--- config.mk ---
export PLATFORM = ihp-sg13g2
export DESIGN_NAME = dirty_flush_controller
export DESIGN_NICKNAME = d
export VERILOG_FILES = /design/src/rtl/dirty_flush_controller.sv
export SDC_FILE = /design/constraint.sdc
export NUM_CORES = 1
export LEC_CHECK = 0
export ABC_AREA = 1
export BUFFER_PORTS_ARGS = -buffer_cell sg13g2_buf_2
export CAP_MARGIN = 5
export CORE_MARGIN = 20
export CORE_UTILIZATION = 58
export DETAILED_ROUTE_END_ITERATION = 8
export GPL_TIMING_DRIVEN = 0
export PLACE_DENSITY = 0.95
export SETUP_SLACK_MARGIN = 0.02
export SYNTH_ARGS = -nofsm -noshare
export SYNTH_HDL_FRONTEND = slang
export SYNTH_SLANG_ARGS = --single-unit
--- constraint.sdc ---
create_clock -name clk -period 4.3 [get_ports clk]
set_input_delay 0.43 -clock clk [delete_from_list [all_inputs] [get_ports clk]]
set_output_delay 0.43 -clock clk [all_outputs]
set_load 0.1 [all_outputs]
--- src/rtl/dirty_flush_controller.sv ---
// dirty_flush_controller
//   Walks a snapshot of the dirty-line vector, issuing one write-back per
//   dirty line in ascending index order. After the last write-back it pulses
//   a clear strobe to the dirty-latch array. While a flush is in progress,
//   cache writes are stalled so that no line can become dirty after the
//   snapshot and then be wiped by the clear.
// Ports
//   clk, rst_n       clock, asynchronous active-low reset
//   flush_req        start a flush (ignored while busy)
//   wr_hit, wr_line  cache write hit and its line index
//   dirty_bits       current dirty-latch outputs
//   dirty_set        set strobe to the dirty latches (wr_hit and not busy)
//   dirty_sel        one-hot line select for dirty_set
//   dirty_clr        clear-all strobe to the dirty latches
//   wb_req, wb_line  write-back request and line index
//   wb_ack           write-back complete (only honoured in WAIT)
//   busy, wr_stall   flush in progress
//   done             one-cycle flush-complete pulse
module dirty_flush_controller #(
  parameter int NUM_LINES = 64
) (
  input  logic                 clk,
  input  logic                 rst_n,
  input  logic                 flush_req,
  input  logic                 wr_hit,
  input  logic [5:0]           wr_line,
  input  logic [NUM_LINES-1:0] dirty_bits,
  output logic                 dirty_set,
  output logic [NUM_LINES-1:0] dirty_sel,
  output logic                 dirty_clr,
  output logic                 wb_req,
  output logic [5:0]           wb_line,
  input  logic                 wb_ack,
  output logic                 busy,
  output logic                 wr_stall,
  output logic                 done
);

  typedef enum logic [1:0] {
    ST_IDLE  = 2'd0,
    ST_SCAN  = 2'd1,
    ST_WAIT  = 2'd2,
    ST_CLEAR = 2'd3
  } state_t;

  state_t                 state_q, state_d;
  logic [NUM_LINES-1:0]   pending_q, pending_d;
  logic [5:0]             wb_line_q, wb_line_d;
  logic                   busy_q, busy_d;
  logic                   wb_req_q, wb_req_d;
  logic                   clr_q, clr_d;

  // Index of the lowest set bit; the scan loop runs high-to-low so the
  // lowest hit is the last one written.
  function automatic logic [5:0] lowest_set(input logic [NUM_LINES-1:0] v);
    logic [5:0] idx;
    idx = 6'd0;
    for (int i = NUM_LINES - 1; i >= 0; i--) begin
      if (v[i]) begin
        idx = 6'(i);
      end else begin
        idx = idx;
      end
    end
    return idx;
  endfunction

  // Next-state, pending snapshot and write-back line selection.
  always_comb begin
    state_d   = state_q;
    pending_d = pending_q;
    wb_line_d = wb_line_q;
    case (state_q)
      ST_IDLE: begin
        if (flush_req) begin
          pending_d = dirty_bits;
          state_d   = ST_SCAN;
        end else begin
          state_d   = ST_IDLE;
        end
      end
      ST_SCAN: begin
        if (pending_q == '0) begin
          state_d   = ST_CLEAR;
        end else begin
          wb_line_d = lowest_set(pending_q);
          state_d   = ST_WAIT;
        end
      end
      ST_WAIT: begin
        if (wb_ack) begin
          pending_d[wb_line_q] = 1'b0;
          state_d              = ST_SCAN;
        end else begin
          state_d              = ST_WAIT;
        end
      end
      ST_CLEAR: begin
        state_d = ST_IDLE;
      end
      default: begin
        state_d   = ST_IDLE;
        pending_d = '0;
        wb_line_d = 6'd0;
      end
    endcase
  end

  // Status outputs are registered from the next state so they line up
  // exactly with the state they describe.
  always_comb begin
    busy_d   = (state_d != ST_IDLE);
    wb_req_d = (state_d == ST_WAIT);
    clr_d    = (state_d == ST_CLEAR);
  end

  // State and output registers; reset aborts any flush without a clear.
  always_ff @(posedge clk or negedge rst_n) begin
    if (!rst_n) begin
      state_q   <= ST_IDLE;
      pending_q <= '0;
      wb_line_q <= 6'd0;
      busy_q    <= 1'b0;
      wb_req_q  <= 1'b0;
      clr_q     <= 1'b0;
    end else begin
      state_q   <= state_d;
      pending_q <= pending_d;
      wb_line_q <= wb_line_d;
      busy_q    <= busy_d;
      wb_req_q  <= wb_req_d;
      clr_q     <= clr_d;
    end
  end

  // Write path: a hit may only set a dirty bit when no flush is running.
  // rst_n gating keeps the strobe low while reset is held.
  always_comb begin
    dirty_set = wr_hit & ~busy_q & rst_n;
    dirty_sel = '0;
    if (dirty_set) begin
      dirty_sel[wr_line] = 1'b1;
    end else begin
      dirty_sel = '0;
    end
  end

  assign busy      = busy_q;
  assign wr_stall  = busy_q;
  assign wb_req    = wb_req_q;
  assign wb_line   = wb_line_q;
  assign dirty_clr = clr_q;
  assign done      = clr_q;

endmodule

# [Yosys cells after proc, flatten, opt, wreduce, memory -nomap -nowiden]
# Index checks and enable logic that the tools add are counted.
[totals] reg_bits=75 latchBits=0 ramBits=0 rom_bits=0 output_inout_bits=76 elab_cells=107 memories=0
[classes] add_sub_neg=0 multipliers=0 div_mod_pow=0 order_cmp=4 n_eq_ne=7 shift=0 n_mux=76 bitwise_logic=6 n_reduce_logical=8
[ops] op="$mux 6" count=64
[ops] op="$mux 64" count=3
[ops] op="$pmux 64 s2" count=1
[ops] op="$and 64x64->64" count=1
[ops] op="$logic_not 64->1" count=1
[ops] op="$not 64->64" count=1
[ops] op="$lt 6x7->1 const B" count=2
[ops] op="$demux 1 s6" count=2
[ops] op="$ge 6x1->1 const B" count=2
[ops] op="$eq 2x2->1 const B" count=4
[ops] op="$pmux 2 s4" count=1
[ops] op="$mux 1" count=4
[ops] op="$ne 2x2->1 const B" count=2
[ops] op="$reduce_bool 2->1" count=2
[ops] op="$reduce_and 3->1" count=1
[ops] op="$and 1x1->1" count=2
[ops] op="$eq 2x1->1 const B" count=1
[ops] op="$logic_and 1x1->1" count=2
[ops] op="$logic_not 2->1" count=1
[ops] op="$mux 2" count=1
[ops] op="$not 1->1" count=2
[ops] op="$reduce_and 2->1" count=1

# [Logic depth before layout (Yosys ltp)]
[depth] ltp_word=64 ltp_mapped=65 depth_no_buf=65

# [Worst setup path after synthesis]
# No wires, ideal clock.
[synth_path] kind="reg-to-output" from="reg busy_q (netlist: busy)" to="out dirty_sel[11]" t_arrival_ps=2214 setup_slack_ps=1656 stages_incl_launch_ff=6 path_buffers=1 cell_sequence="dfrbpq_1 nor2_1 and2_1 nand3_1 buf_1 nor2_1"
[synth_via] elab_chain_len=4
[synth_lines] item="from (decl)" line_no="49" text="logic busy_q, busy_d;"
[synth_lines] item="from (signal assigned)" line_no="130" text="busy_q <= busy_d;"
[synth_lines] item="$not 1->1" line_no="139" text="dirty_set = wr_hit & ~busy_q & rst_n;"
[synth_lines] item="$and 1x1->1 (2 in a row)" line_no="139"
[synth_lines] item="via dirty_set" line_no="28" text="output logic dirty_set,"
[synth_lines] item="$mux 64" line_no="141" text="if (dirty_set) begin"
[synth_lines] item="to (decl)" line_no="29" text="output logic [NUM_LINES-1:0] dirty_sel,"
# The timed path passes the listed nets, and every way through them passes these cells.

# [Worst setup path in the final report]
[layout_path] from="reg pending_q[62]" to="reg wb_line_q[0] (netlist: wb_line[0])"
[layout_via] elab_chain_len=63 word_cells_on_any_way=66 cone_classes="mux (63); bitwise (1); reduce/logical (2)"
[layout_lines] item="from (decl)" line_no="47" text="logic [NUM_LINES-1:0] pending_q, pending_d;"
[layout_lines] item="from (signal assigned)" line_no="128" text="pending_q <= pending_d;"
[layout_lines] item="$mux 6 (63 in a row)" line_no="59" text="if (v[i]) begin"
[layout_lines] item="to (signal assigned)" line_no="129" text="wb_line_q <= wb_line_d;"
[layout_lines] item="to (decl)" line_no="48" text="logic [5:0] wb_line_q, wb_line_d;"
# Parallel ways exist; a longest one is shown, timed or not.
# A chain may end at the register's enable or synchronous reset.

==> impl_metrics.py <==
metrics = {
    "routing": {
        "num_vias": 5464,
        "routed-wl-metal3_um": 10000,
        "wl_per_cell_um": 29.7,
        "vias_per_cell": 6.75,
        "drt_first_pass_iters": 5,
        "wl_metal4_um": 2210,
        "metal2_length_um": 11600,
        "drt-total-wl_um": 24000,
        "antenna_left": 0,
        "drc": 0,
        "drt_iter0_drc": 517,
    },
    "hold_path": {
        "min_path_type": "in -> reg",
        "hold_end": "pending_q[63]",
        "holdCritStartpoint": "dirty_bits[63]",
        "holdPathStages": 3,
    },
    "timing": {
        "tightest_slew_ns": 0.901,
        "finalSetupViolCount": 0,
        "fin_crit_ns": 3.05,
        "final.setup.tns_ns": 0,
        "clock.fmax_mhz": 328,
        "maxSlewViolCount": 0,
        "rsz0062_at_grt": "no",
        "drv_fanout": 1,
        "fin_skew_ns": 0.00387,
        "hold_viol": 0,
        "fin_crit_sh": 0.710,
        "relSlewSlack": 0.641,
    },
    "floorplan": {
        "die_h_um": 163,
        "ios": 151,
        "fp-row-count": 31,
        "fp.dieW_um": 163,
        "dieArea_mm2": 0.0265,
        "start_util": 0.611,
        "num_tap_cells": 0,
        "core_region_area_mm2": 0.0143,
    },
    "finish": {
        "multiInputGateArea_mm2": 0.00414,
        "layout_commonest_cell": "buf_2",
        "regArea_mm2": 0.00367,
        "n_antenna_cell": 0,
        "area_growth_pct": 23.3,
        "final_cell_mix": "buf_2 (150), buf_1 (79), dfrbpq_1 (75)",
        "fill_cells": 630,
        "drive_gt1_frac": 0.315,
        "num-nets-final": 882,
    },
    "power_and_ir_drop": {
        "power_density_mw_per_mm2": 328,
        "power.leakage_nw": 300,
        "irDropWorstVdd_v": 0.00394,
        "finalPower_mw": 3.54,
    },
    "cts": {
        "clk_path_buf_depth": 2,
        "clock-sinks": 75,
        "clk_pin_slew_ns": 0.03,
        "htree_levels": 4,
        "cts_resized": 0,
        "cts_buffers": 17,
        "cts_tree": "built",
        "cts_hold_buf": 0,
        "root_buffer": "buf_4",
        "post-cts-setup-buffers": 0,
        "clk_latency_ns": 0.34,
    },
    "global_routing": {
        "antenna_found_initial": 0,
        "first_global_vias": 5048,
        "grt_pass1_wl_um": 35800,
        "grt_max_degree": 17,
        "gr-total-overflow": 0,
        "grt_usage": 0.121,
    },
    "logic_synthesis": {
        "avgSynthCellArea_um2": 14.6,
        "netlist.area_leader.share": 0.419,
        "yosys-top-cells-area": "dfrbpq_1 (42%), a221oi_1 (10%), a21o_1 (9.0%)",
        "yosysSeqAreaShare": 0.419,
        "ys.warnings.count": 1,
        "muxShareOfSynthArea": 0,
        "synth_cell_types": 23,
        "synth_compound_area_frac": 0.210,
        "synth_xor_xnor_area_share": 0,
        "synthCells": 602,
        "synthesis.area_mm2": 0.00877,
        "synth_simple_gate_area_frac": 0.262,
        "synth_comb_area_leader": "simple AND/OR/NAND/NOR gates",
        "ys_seq_elements": 75,
        "syn-num-nets": 677,
        "synth_top_cell_by_area": "dfrbpq_1",
    },
    "worst_setup_path": {
        "r2r_slack_ns": 1.25,
        "path_class": "reg -> reg",
        "r2r_end": "wb_line[0]",
        "crit_required_ns": 4.52,
        "cp_slowest_stage_delay_ns": 0.20,
        "worstPathArrival_ns": 3.28,
        "r2r-start": "pending_q[62]",
        "cp_max_fo": 2,
        "cp-end-kind": "flop",
        "cp-start-kind": "flop",
        "reg2regPathDepth": 65,
        "crit_path_frequent_cell": "nand2_2",
        "crit_slowest_cell": "dfrbpq_1",
    },
    "placed_design": {
        "gp_congestion": 0.573,
        "dpl.hpwl_um": 18900,
        "portBuffers": 150,
    },
    "outcome": {
        "status": "complete, but fails checks",
        "violations": "fanout limit",
    },
    "run": {
        "cap_violations": 0,
    },
}
## worst max-delay path by stage
| stage | start | endpoint | slack (ns) | cells after the start |
|---|---|---|---|---|
| 2_1_floorplan | busy | dirty_sel[11] | 1.66 | 5 |
| 3_3_place_gp | pending_q[63] | wb_line[0] | 1.55 | 64 |
| 3_5_place_dp | pending_q[62] | wb_line[0] | 1.41 | 65 |
| 4_1_cts | pending_q[62] | wb_line[0] | 1.31 | 65 |
| 5_1_grt | pending_q[62] | wb_line[0] | 0.98 | 65 |
| 6_report | pending_q[62] | wb_line[0] | 1.25 | 65 |
## sequential cells by signal (all words and copies together), names as in the netlist
signal     cells
busy           1
pending_q     64
state_q        2
dirty_clr      1
wb_line        6
wb_req         1
## stage by stage
step / worst slack, ns / utilization / hold slack [ns] / area [um^2] / cells
6_report: 1.25 / 0.753 / 0.273 / 10800 / 810
5_1_grt: 0.985 / 0.753 / 0.244 / 10800 / 810
4_1_cts: 1.31 / 0.753 / 0.260 / 10800 / 810
3_5_place_dp: 1.41 / 0.724 / 0.309 / 10400 / 788
3_3_place_gp: 1.55 / 0.706 / 0.305 / 10100 / 752
2_1_floorplan: 1.66 / - / 0.284 / 8770 / 602
## synthesized netlist by cell type
library cell  instances
nor2b_1               5
nor3_1                9
buf_4                 1
nand4_1               2
and2_1                1
inv_8                 7
nor4_1               22
buf_1                43
inv_1                64
a221oi_1             62
inv_2                 6
dfrbpq_1             75
nand3_1              49
nor2_1               73
a22oi_1               1
nand2_2              64
o21ai_1              14
a21o_1               62
a21oi_1               2
inv_4                10
or2_1                 1
nand2_1              28
and3_1                1
## cell type report
type / count / area share
inverters: 87 / 0.0581
clock inverters: 5 / 0.00252
clock buffers: 17 / 0.0363
repair buffers: 186 / 0.150
flip-flops and latches: 75 / 0.340
plain buffers: 44 / 0.0302
multi-input cells: 396 / 0.383
## worst max-delay path, delay by kind of cell, from the launching register on
family	cells	cell delay, ns
buffers and inverters	1	0.03
AND/OR/NAND/NOR	64	2.70
flip-flops	1	0.20
## routing by layer
metal,up-vias,global-route usage,part of all wire
Metal1,2567,-,-
Metal2,2497,0.320,0.48
Metal3,376,0.173,0.42
Metal4,24,0.00777,0.092
Metal5,-,0,0.0070
## cells by family (layout without fill, tap and decap cells)
family                 Yosys count  count (layout)
AOI/OAI and AO/OA              141             141
buffers and inverters          131             339
DFF                             75              75
and+or+nand+nor                255             255
## power breakdown
group | switching, mW | internal, mW
logic | 0.970 | 0.540
clock network | 0.193 | 0.284
registers | 0.148 | 1.41
No activity file was read; power rests on OpenSTA's default activity.
